==> src/rtl/mu0_pkg.sv <==
// MU0 shared definitions: FSM states, opcodes and ALU function codes.
// Imported by the MU0 control unit and its decoder.
package mu0_pkg;

  localparam int OPW = 4;
  localparam int FSW = 2;

  typedef enum logic [1:0] {
    S_FETCH = 2'b00,
    S_EXEC  = 2'b01,
    S_HALT  = 2'b10
  } state_t;

  localparam logic [OPW-1:0] OP_LDA = 4'd0;
  localparam logic [OPW-1:0] OP_STO = 4'd1;
  localparam logic [OPW-1:0] OP_ADD = 4'd2;
  localparam logic [OPW-1:0] OP_SUB = 4'd3;
  localparam logic [OPW-1:0] OP_JMP = 4'd4;
  localparam logic [OPW-1:0] OP_JGE = 4'd5;
  localparam logic [OPW-1:0] OP_JNE = 4'd6;
  localparam logic [OPW-1:0] OP_STP = 4'd7;

  localparam logic [FSW-1:0] FS_B   = 2'b00;
  localparam logic [FSW-1:0] FS_ADD = 2'b01;
  localparam logic [FSW-1:0] FS_INC = 2'b10;
  localparam logic [FSW-1:0] FS_SUB = 2'b11;

endpackage

==> src/rtl/mu0_decode.sv <==
// MU0 control decode: state, opcode, flags and memory ready
// to datapath controls and next state. Purely combinational.
module mu0_decode
  import mu0_pkg::*;
(
  input  state_t         st,
  input  logic [OPW-1:0] f,
  input  logic           n,
  input  logic           z,
  input  logic           rdy,
  output state_t         nxt,
  output logic           x_sel,
  output logic           y_sel,
  output logic           addr_sel,
  output logic           pc_en,
  output logic           ir_en,
  output logic           acc_en,
  output logic [FSW-1:0] alu_fs,
  output logic           mem_rd,
  output logic           mem_wr,
  output logic           halted
);

  always_comb begin
    nxt      = st;
    x_sel    = 1'b0;
    y_sel    = 1'b0;
    addr_sel = 1'b0;
    pc_en    = 1'b0;
    ir_en    = 1'b0;
    acc_en   = 1'b0;
    alu_fs   = FS_B;
    mem_rd   = 1'b0;
    mem_wr   = 1'b0;
    halted   = 1'b0;
    unique case (1'b1)
      (st == S_FETCH): begin
        mem_rd = 1'b1;
        x_sel  = 1'b1;
        alu_fs = FS_INC;
        ir_en  = rdy;
        pc_en  = rdy;
        nxt    = rdy ? S_EXEC : S_FETCH;
      end
      (st == S_EXEC): begin
        nxt = S_FETCH;
        unique case (f)
          OP_LDA: begin
            addr_sel = 1'b1;
            mem_rd   = 1'b1;
            acc_en   = rdy;
            nxt      = rdy ? S_FETCH : S_EXEC;
          end
          OP_STO: begin
            addr_sel = 1'b1;
            mem_wr   = 1'b1;
            nxt      = rdy ? S_FETCH : S_EXEC;
          end
          OP_ADD, OP_SUB: begin
            addr_sel = 1'b1;
            mem_rd   = 1'b1;
            alu_fs   = (f == OP_ADD) ? FS_ADD : FS_SUB;
            acc_en   = rdy;
            nxt      = rdy ? S_FETCH : S_EXEC;
          end
          OP_JMP: begin
            y_sel = 1'b1;
            pc_en = 1'b1;
          end
          OP_JGE: begin
            y_sel = 1'b1;
            pc_en = ~n;
          end
          OP_JNE: begin
            y_sel = 1'b1;
            pc_en = ~z;
          end
          OP_STP: nxt = S_HALT;
          default: nxt = S_FETCH;
        endcase
      end
      (st == S_HALT): halted = 1'b1;
      default: nxt = S_FETCH;
    endcase
  end

endmodule

==> src/rtl/mu0_control.sv <==
// MU0 control unit: state register, reset gating of all
// controls, and the combinational decoder.
module mu0_control
  import mu0_pkg::*;
(
  input  logic           Clk,
  input  logic           Reset,
  input  logic [OPW-1:0] F,
  input  logic           N,
  input  logic           Z,
  input  logic           Mem_Rdy,
  output logic           X_sel,
  output logic           Y_sel,
  output logic           Addr_sel,
  output logic           PC_En,
  output logic           IR_En,
  output logic           Acc_En,
  output logic [FSW-1:0] ALU_fs,
  output logic           MEM_rd,
  output logic           MEM_wr,
  output logic           Halted
);

  state_t         st;
  state_t         nxt;
  logic           d_x;
  logic           d_y;
  logic           d_addr;
  logic           d_pc;
  logic           d_ir;
  logic           d_acc;
  logic [FSW-1:0] d_fs;
  logic           d_rd;
  logic           d_wr;
  logic           d_halt;

  always_ff @(posedge Clk or negedge Reset) begin
    if (!Reset) st <= S_FETCH;
    else        st <= nxt;
  end

  mu0_decode u_dec (
    .st       (st),
    .f        (F),
    .n        (N),
    .z        (Z),
    .rdy      (Mem_Rdy),
    .nxt      (nxt),
    .x_sel    (d_x),
    .y_sel    (d_y),
    .addr_sel (d_addr),
    .pc_en    (d_pc),
    .ir_en    (d_ir),
    .acc_en   (d_acc),
    .alu_fs   (d_fs),
    .mem_rd   (d_rd),
    .mem_wr   (d_wr),
    .halted   (d_halt)
  );

  // reset low kills every control immediately, even mid-stall
  assign X_sel    = d_x    & Reset;
  assign Y_sel    = d_y    & Reset;
  assign Addr_sel = d_addr & Reset;
  assign PC_En    = d_pc   & Reset;
  assign IR_En    = d_ir   & Reset;
  assign Acc_En   = d_acc  & Reset;
  assign ALU_fs   = d_fs   & {FSW{Reset}};
  assign MEM_rd   = d_rd   & Reset;
  assign MEM_wr   = d_wr   & Reset;
  assign Halted   = d_halt & Reset;

endmodule
==> config.mk <==
export PLATFORM = asap7
export DESIGN_NAME = mu0_control
export DESIGN_NICKNAME = d
export VERILOG_FILES = /design/src/rtl/mu0_pkg.sv /design/src/rtl/mu0_decode.sv /design/src/rtl/mu0_control.sv
export SDC_FILE = /design/constraint.sdc
export NUM_CORES = 1
export LEC_CHECK = 0
export BUFFER_PORTS_ARGS = -buffer_cell BUFx2_ASAP7_75t_R
export CAP_MARGIN = 10
export CORE_AREA = 1 1 5.1 5.3
export CORNER = TC
export DETAILED_ROUTE_END_ITERATION = 8
export DIE_AREA = 0 0 6.1 6.3
export HOLD_SLACK_MARGIN = 6.0
export SLEW_MARGIN = 5
export SYNTH_ARGS = -nofsm -noshare
export SYNTH_HDL_FRONTEND = slang
export SYNTH_SLANG_ARGS = --single-unit
==> constraint.sdc <==
# times in ps, capacitances in fF
create_clock -name Clk -period 335 [get_ports Clk]
set_input_delay 16.75 -clock Clk [delete_from_list [all_inputs] [get_ports Clk]]
set_output_delay 16.75 -clock Clk [all_outputs]
set_load 1 [all_outputs]
==> results of run 1 <==
[kinds of logic (layout without fill, tap and decap cells)]
logic type             Yosys count  count (layout)  synth area share
AO/OA/AOI/OAI                    7               7             0.206
other                            1               2            0.0115
flip-flops                       2               2             0.198
buffers and inverters            5              28            0.0840
AND/OR/NAND/NOR                 17              17             0.500
[power by group through the flow]
stage / registers [mW] / logic [mW] / clock network (mW)
detailed placement: 0.00762 / 0.0146 / 0
CTS: 0.00752 / 0.0150 / 0.0132
global placement: 0.00755 / 0.0145 / 0
global route: 0.00762 / 0.0157 / 0.0137
floorplan: 0.00637 / 0.0105 / 0
finish: 0.00752 / 0.0149 / 0.0131
[stage by stage]
stage / worst slack (ps) / utilization / std cells / area, um^2 / hold slack (ps)
after CTS: 86.8 / 0.387 / 86 / 6.34 / 11.8
after floorplan: 152 / - / 33 / 3.86 / -4.41
after detailed placement: 122 / 0.364 / 81 / 5.98 / 12.4
after global placement: 123 / 0.364 / 81 / 5.98 / 12.1
after global routing: 81.5 / 0.387 / 86 / 6.34 / 13.5
final: 87.2 / 0.387 / 86 / 6.34 / 11.5
[area by class of cell]
type,count,area share
inverter,4,0.0276
sequential,2,0.120
tap,30,0.138
clock buffer,3,0.0345
multi-input combinational,24,0.425
timing repair buffer,21,0.241
tie,2,0.0138
[cells in the final DEF (no fill, tap or decap), types with 2 or more instances in the layout]
cell type    instances
BUFx2               24
AND3x1               5
INVx1                4
AND2x2               2
AND3x4               2
NAND2x1              2
DFFASRHQNx1          2
TIEHIx1              2
[worst register-to-register path: stages (launching register included)]
cell	delay, ps
DFFASRHQNx1	88
OR4x1	50
AOI21x1	13
[worst max-delay path by stage]
stage                                 start      to
after floorplan           st[1]$_DFFE_PN0N_  MEM_rd
after global placement    st[0]$_DFFE_PN0N_   PC_En
after detailed placement  st[0]$_DFFE_PN0N_   PC_En
after CTS                 st[0]$_DFFE_PN0N_   PC_En
after global routing      st[0]$_DFFE_PN0N_   PC_En
final                     st[0]$_DFFE_PN0N_   PC_En
[per-layer routing]
layer,routed length (um),track usage,vias up
M7,0,0,-
M6,0,0,0
M5,7,0.0218,0
M4,14,0.0241,9
M3,39,0.0496,34
M2,42,0.0838,215
M1,-,-,158
==> impl_metrics.py, run 1 <==
metrics = {
    "status": {
        "outcome": "complete, no violations",
    },
    "critical_path": {
        "cp_max_fo": 8,
        "reg2regPathDepth": 2,
        "reg2reg_to": "st[0]$_DFFE_PN0N_",
        "critical_path_required_ps": 318,
        "crit_buf_inv": 1,
        "cpLargestDelayFamily": "flip-flops",
        "r2r-start": "st[0]$_DFFE_PN0N_",
        "worst-setup-path-type": "reg -> out",
        "max_stage_delay_ps": 88,
        "cp_cell_sequence": "AND3x4 -> AND2x4 -> AO21x2 -> BUFx2",
        "endpoint_kind": "primary output",
        "r2r_slack_ps": 164,
        "cp.depth": 4,
        "critPathArrivalTime_ps": 231,
        "crit_slowest_cell": "DFFASRHQNx1",
        "worstSetupStartpointType": "flip-flop",
    },
    "timing": {
        "fmax_mhz": 4040,
        "setup_tns_ps": 0,
        "finalCriticalPeriod_ps": 248,
        "finalClockSkew_ps": 1.72,
        "maxSlewHeadroom": 0.745,
        "setup_viol": 0,
        "finalCritPeriodShare": 0.740,
        "final-max-slew-violation-count": 0,
        "grt_setup_unrepaired": "false",
        "tightest_slew_ps": 81.5,
        "finalHoldViolations": 0,
    },
    "route": {
        "drc_errors": 0,
        "drt_first_pass_iters": 1,
        "drt_wl_total_um": 104,
        "wl_per_cell_um": 1.21,
        "via_per_inst": 4.84,
        "vias": 416,
        "drtAntennaViolNets": 0,
        "drtIter0Drc": 0,
    },
    "clocking": {
        "root_buffer": "BUFx2",
        "ctsHoldBuffers": 2,
        "cts_sinks": 2,
        "path_clk_slew_ps": 9,
        "cts_resized": 0,
        "cts_setup_buffers": 0,
        "insertion_delay_ps": 33,
        "tritoncts": "built",
        "cts_made_buffers": 3,
        "h-tree-depth": 1,
        "clock_path_buffers": 2,
    },
    "power": {
        "leakagePower_nw": 5.02,
        "p_seq_frac": 0.212,
        "ir_drop_v": 0.00125,
        "powerDensity_nw_per_um2": 5600,
        "total_power_mw": 0.0355,
        "p_clk_frac": 0.370,
        "p_sw_frac": 0.349,
        "combPwrFrac": 0.419,
        "intPower_mw": 0.0231,
        "netSwitchingPower_mw": 0.0124,
    },
    "logic_synthesis": {
        "yosysMostFrequentCell": "AND3x1",
        "yosysWarnings": 1,
        "synth_top_area_share": 0.198,
        "synth_cells": 32,
        "ys_async_sr_fraction": 1.00,
        "synth.cell_area_um2": 3.82,
        "synth_top_cells_by_count": "AND3x1, INVx1",
        "synth_area_per_cell_um2": 0.119,
        "ys_types": 21,
        "synth-seq-cells": 2,
        "synth_area_leaders": "DFFASRHQNx1, AND3x1, AND3x4",
        "ys_seq_area_frac": 0.198,
        "synth_top_cell_by_area": "DFFASRHQNx1",
        "synth_ff_type": "DFFASRHQNx1",
    },
    "global_routing": {
        "grt_pass1_wl_um": 167,
        "grt_max_degree": 9,
        "grt_overflow": 0,
        "grtUsageTotal": 0.0354,
        "grt_pass1_vias": 388,
    },
    "floorplanning": {
        "start_util": 0.233,
        "io_pins": 20,
        "dieArea_um2": 38.4,
        "core_area_um2": 16.4,
        "die_w_um": 6.10,
        "row_count": 15,
        "dieHeight_um": 6.30,
    },
    "final_layout": {
        "area_delta_synth_final_pct": 66.0,
        "num_antenna_cells": 0,
        "largestRegisters": "st x2",
        "nets": 67,
        "ff_latch_area_um2": 0.758,
        "top_register": "st",
        "drive_gt1_frac": 0.625,
        "largest_reg_flops": 2,
        "nFillCells": 89,
        "multi_input_area_um2": 2.70,
    },
    "job": {
        "drv_cap": 0,
    },
    "place": {
        "gp_congestion": 0.464,
        "dp_hpwl_um": 83.5,
        "port_buffers": 19,
    },
    "worst_hold_path": {
        "hp-class": "in -> async",
    },
}
No activity file was read; power rests on OpenSTA's default activity.
==> run 2, diff against run 1 <==
==> constraint.sdc (replaced) <==
# times in ps, capacitances in fF
create_clock -name Clk -period 220 [get_ports Clk]
set_input_delay 11 -clock Clk [delete_from_list [all_inputs] [get_ports Clk]]
set_output_delay 11 -clock Clk [all_outputs]
set_load 1 [all_outputs]
==> run 2 against run 1 <==
Total power rose by 71%. Setup slack got worse by 85 ps. Utilization up 4.4 points. Sequential power up 28%. Die area unchanged. First-iteration DRC count rose by 10. Clock power rose by 45%. Critical path depth grew 1. Non-clock buffer count increased by 5. Largest power group unchanged. Sequential cell count did not move.
==> impl_metrics.py, run 2 (synthesis results as in run 1) <==
metrics = {
    "final_layout": {
        "num_antenna_cells": 0,
        "largest_reg_flops": 2,
        "final_area_um2": 7.07,
        "drive_gt1_frac": 0.672,
        "area_delta_synth_final_pct": 85.1,
        "nFillCells": 100,
        "final_util": 0.431,
        "nets": 72,
        "top_register": "st",
        "multi_input_area_um2": 2.76,
        "layout_common_cells": "BUFx2, AND3x1, BUFx3, INVx1, BUFx6f",
        "final_common_cell": "BUFx2",
        "largestRegisters": "st x2",
        "ff_latch_area_um2": 0.758,
    },
    "status": {
        "outcome": "complete, no violations",
    },
    "critical_path": {
        "critPathArrivalTime_ps": 207,
        "cp_max_fo": 5,
        "max_stage_delay_ps": 62,
        "critical_path_required_ps": 209,
        "worst-setup-path-type": "reg -> out",
        "endpoint_kind": "primary output",
        "crit_slowest_cell": "DFFASRHQNx1",
        "worstSetupStartpointType": "flip-flop",
        "cp_cell_sequence": "BUFx6f -> AND3x4 -> AND2x4 -> AO21x2 -> BUFx3",
    },
    "power": {
        "netSwitchingPower_mw": 0.0195,
        "combPwrFrac": 0.530,
        "intPower_mw": 0.0413,
        "leakagePower_nw": 6.24,
        "ir_drop_v": 0.00245,
        "total_power_mw": 0.0608,
        "powerDensity_nw_per_um2": 8600,
        "p_seq_frac": 0.158,
        "p_sw_frac": 0.320,
        "p_clk_frac": 0.312,
    },
    "timing": {
        "finalCritPeriodShare": 0.989,
        "holdWs_ps": 6.94,
        "finalCriticalPeriod_ps": 218,
        "finalHoldViolations": 0,
        "final-max-slew-violation-count": 0,
        "finalClockSkew_ps": 0.840,
        "fmax_mhz": 4600,
        "maxSlewHeadroom": 0.901,
        "setup_viol": 0,
        "setup_tns_ps": 0,
        "tightest_slew_ps": 31.8,
        "grt_setup_unrepaired": "true",
    },
    "global_routing": {
        "grt_max_degree": 8,
        "grt_pass1_wl_um": 168,
        "grtUsageTotal": 0.0348,
        "grt_overflow": 0,
        "grt_pass1_vias": 411,
    },
    "clocking": {
        "insertion_delay_ps": 32,
        "path_clk_slew_ps": 7,
        "h-tree-depth": 1,
        "cts_sinks": 2,
        "clock_path_buffers": 2,
        "cts_made_buffers": 3,
        "root_buffer": "BUFx2",
        "tritoncts": "built",
    },
    "floorplanning": {
        "dieArea_um2": 38.4,
        "dieHeight_um": 6.30,
        "row_count": 15,
        "start_util": 0.233,
        "io_pins": 20,
        "core_area_um2": 16.4,
        "die_w_um": 6.10,
    },
    "job": {
        "drv_cap": 0,
    },
    "route": {
        "drtAntennaViolNets": 0,
        "drt_wl_total_um": 101,
        "drtIter0Drc": 10,
        "via_per_inst": 4.35,
        "wl_per_cell_um": 1.11,
        "vias": 396,
        "drc_errors": 0,
        "drt_first_pass_iters": 3,
    },
    "place": {
        "gp_congestion": 0.469,
        "port_buffers": 19,
        "dp_hpwl_um": 83,
        "place_area_um2": 6.07,
    },
    "worst_hold_path": {
        "hp-class": "in -> async",
    },
}
run 2: per-stage QoR:
stage	setup WS (ps)	std cells
5_1_grt	-2.95	91
2_1_floorplan	42.5	33
3_3_place_gp	18.0	82
3_5_place_dp	15.7	82
4_1_cts	-0.951	90
6_report	2.41	91
run 2: final cells by class:
type,count,share of cell area
Inverter,4,0.0268
Sequential cell,2,0.107
Multi-Input combinational cell,24,0.390
Clock buffer,3,0.0309
Tie cell,2,0.0124
Tap cell,30,0.124
Timing Repair Buffer,26,0.309
run 2: power by group through the flow:
stage | Clock (mW) | Sequential [mW] | Combinational [mW]
6_report | 0.0190 | 0.00961 | 0.0322
5_1_grt | 0.0202 | 0.00967 | 0.0338
3_3_place_gp | 0 | 0.0111 | 0.0232
2_1_floorplan | 0 | 0.00971 | 0.0161
3_5_place_dp | 0 | 0.0112 | 0.0230
4_1_cts | 0.0191 | 0.00962 | 0.0303
run 2: repair_timing:
action,4_1_cts,5_1_grt
hold buffers,2,0
setup buffers,3,1
hold endpoints to repair,2,0
setup endpoints to repair,4,3
pin swaps,3,3
gates resized for setup,2,4
run 2: final timing paths:
kind | slack (ps) | cells past startpoint | end | start
max | 2 | 5 | PC_En | st[0]$_DFFE_PN0N_
min | 7 | 3 | st[0]$_DFFE_PN0N_ | Reset
max reg2reg | 43 | 4 | st[0]$_DFFE_PN0N_ | st[0]$_DFFE_PN0N_
min reg2reg | 89 | 3 | st[0]$_DFFE_PN0N_ | st[1]$_DFFE_PN0N_
max in group asynchronous | 197 | 3 | st[1]$_DFFE_PN0N_ | Reset
min in group Clk | 10 | 2 | st[1]$_DFFE_PN0N_ | F[2]
run 2: worst max-delay path, delay by kind of cell (launching register included):
kind                   cells  cell delay (ps)
DFF                        1               62
buffers and inverters      2               43
and+or+nand+nor            2               44
AOI/OAI and AO/OA          1               24
run 2: metal layers:
layer	track usage	vias up	wire length, um
M1	-	168	-
M2	0.0816	191	40
M3	0.0472	28	38
M4	0.0218	9	13
M5	0.0261	0	8
M6	0	0	0
M7	0	-	0
==> run 3, diff against run 2 <==
--- a/config.mk
+++ b/config.mk
@@ -12,6 +12,7 @@
 export DETAILED_ROUTE_END_ITERATION = 8
 export DIE_AREA = 0 0 6.1 6.3
 export HOLD_SLACK_MARGIN = 6.0
+export SETUP_SLACK_MARGIN = 50.0
 export SLEW_MARGIN = 5
 export SYNTH_ARGS = -nofsm -noshare
 export SYNTH_HDL_FRONTEND = slang
==> run 3 against run 2 <==
Via count rose by 5.8%. Cell count rose by 4.4%. Largest power group unchanged. Critical path type unchanged. Highest routed layer unchanged. Clock-buffer cell count did not move. First-iteration DRC count fell by 60%. Fmax fell by 0.50%. Die area did not move. Utilization rose by 6.5 points. Global-route usage barely moved.
==> impl_metrics.py, run 3 (synthesis results as in run 1) <==
metrics = {
    "worst_hold_path": {
        "hp-class": "in -> async",
    },
    "floorplanning": {
        "core_area_um2": 16.4,
        "dieHeight_um": 6.30,
        "die_w_um": 6.10,
        "dieArea_um2": 38.4,
        "start_util": 0.233,
        "io_pins": 20,
        "row_count": 15,
    },
    "global_routing": {
        "grt_overflow": 0,
        "grt_max_degree": 8,
        "grt_pass1_vias": 419,
        "grt_pass1_wl_um": 170,
        "grtUsageTotal": 0.0350,
    },
    "power": {
        "powerDensity_nw_per_um2": 8560,
        "ir_drop_v": 0.00237,
        "leakagePower_nw": 8.89,
        "total_power_mw": 0.0696,
    },
    "timing": {
        "finalClockSkew_ps": 1.09,
        "finalCriticalPeriod_ps": 219,
        "finalCritPeriodShare": 0.994,
        "tightest_slew_ps": 35.8,
        "final-max-slew-violation-count": 0,
        "holdWs_ps": 7.44,
        "setup_viol": 0,
        "grt_setup_unrepaired": "true",
        "fmax_mhz": 4570,
        "maxSlewHeadroom": 0.888,
        "finalHoldViolations": 0,
    },
    "clocking": {
        "cts_sinks": 2,
        "insertion_delay_ps": 32,
        "path_clk_slew_ps": 7,
        "h-tree-depth": 1,
        "root_buffer": "BUFx2",
        "tritoncts": "built",
        "cts_made_buffers": 3,
        "clock_path_buffers": 2,
    },
    "final_layout": {
        "largestRegisters": "st x2",
        "drive_gt1_frac": 0.708,
        "top_register": "st",
        "final_area_um2": 8.14,
        "largest_reg_flops": 2,
        "nFillCells": 96,
        "layout_common_cells": "BUFx2, BUFx6f, BUFx3, AND3x1, AND2x4",
        "nets": 76,
        "final_util": 0.496,
        "num_antenna_cells": 0,
        "area_delta_synth_final_pct": 113,
        "final_common_cell": "BUFx2",
    },
    "critical_path": {
        "cp_cell_sequence": "BUFx6f -> NOR2x2 -> AND4x2 -> AO21x2 -> BUFx3",
        "critical_path_required_ps": 209,
        "worst-setup-path-type": "reg -> out",
        "worstSetupStartpointType": "flip-flop",
        "endpoint_kind": "primary output",
        "cp_max_fo": 5,
        "max_stage_delay_ps": 65,
        "crit_slowest_cell": "DFFASRHQNx1",
        "critPathArrivalTime_ps": 208,
    },
    "route": {
        "drt_wl_total_um": 109,
        "via_per_inst": 4.41,
        "wl_per_cell_um": 1.15,
        "vias": 419,
        "drc_errors": 0,
        "drt_first_pass_iters": 2,
        "drtAntennaViolNets": 0,
        "drtIter0Drc": 4,
    },
    "status": {
        "outcome": "complete, no violations",
    },
    "place": {
        "gp_congestion": 0.466,
        "place_area_um2": 6.21,
        "dp_hpwl_um": 78.9,
        "port_buffers": 19,
    },
    "job": {
        "drv_cap": 0,
    },
}
run 3: cell type report:
cell class,instances,area (um^2),share of cell area
Tie cell,2,0.0875,0.0108
Tap cell,30,0.875,0.108
Clock buffer,3,0.219,0.0269
Multi-Input combinational cell,24,2.87,0.353
Timing Repair Buffer,30,3.09,0.380
Sequential cell,2,0.758,0.0932
Inverter,4,0.233,0.0287
run 3: through the flow:
step / TNS (ps) / worst slack, ps / instances
after global routing: -9.98 / -5.06 / 95
final: 0 / 1.32 / 95
after CTS: 0 / 1.28 / 93
after floorplan: 0 / 45.5 / 33
after global placement: 0 / 32.0 / 83
after detailed placement: 0 / 30.4 / 83
run 3: what timing repair did:
| action | 4_1_cts | 5_1_grt |
|---|---|---|
| setup buffers | 5 | 2 |
| hold buffers | 2 | 0 |
| pin swaps | 3 | 5 |
| gates resized for setup | 21 | 6 |
| endpoints found under the setup margin | 11 | 13 |
| endpoints found under the hold margin | 2 | 0 |
run 3: critical path: cells and delay by family, from the launching register on:
kind                   cells  cell delay, ps
AND/OR/NAND/NOR            2              44
buffers and inverters      2              44
flip-flops                 1              65
AO/OA/AOI/OAI              1              21
run 3: metal layers:
layer,vias to the layer above,GRT usage,wire length (um)
M7,-,0,0
M6,0,0,0
M5,0,0.0250,8
M4,10,0.0218,11
M3,25,0.0594,49
M2,208,0.0684,39
M1,176,-,-
run 3: report_power, final:
group	total, mW	switching, mW	internal [mW]
Clock	0.0190	0.00547	0.0136
Sequential	0.00983	0.000928	0.00890
Combinational	0.0408	0.0151	0.0257
Total	0.0696	0.0215	0.0481
run 3: path summary, 6_finish.rpt:
kind / startpoint / to / slack, ps / depth (start not counted)
worst min-delay path: Reset / st[0]$_DFFE_PN0N_ / 7 / 3
max in group asynchronous: Reset / st[1]$_DFFE_PN0N_ / 195 / 3
worst max-delay path: st[0]$_DFFE_PN0N_ / PC_En / 1 / 5
min in group Clk: Mem_Rdy / st[0]$_DFFE_PN0N_ / 9 / 3
worst max register to register: st[0]$_DFFE_PN0N_ / st[0]$_DFFE_PN0N_ / 25 / 5
worst min register to register: st[0]$_DFFE_PN0N_ / st[1]$_DFFE_PN0N_ / 97 / 2
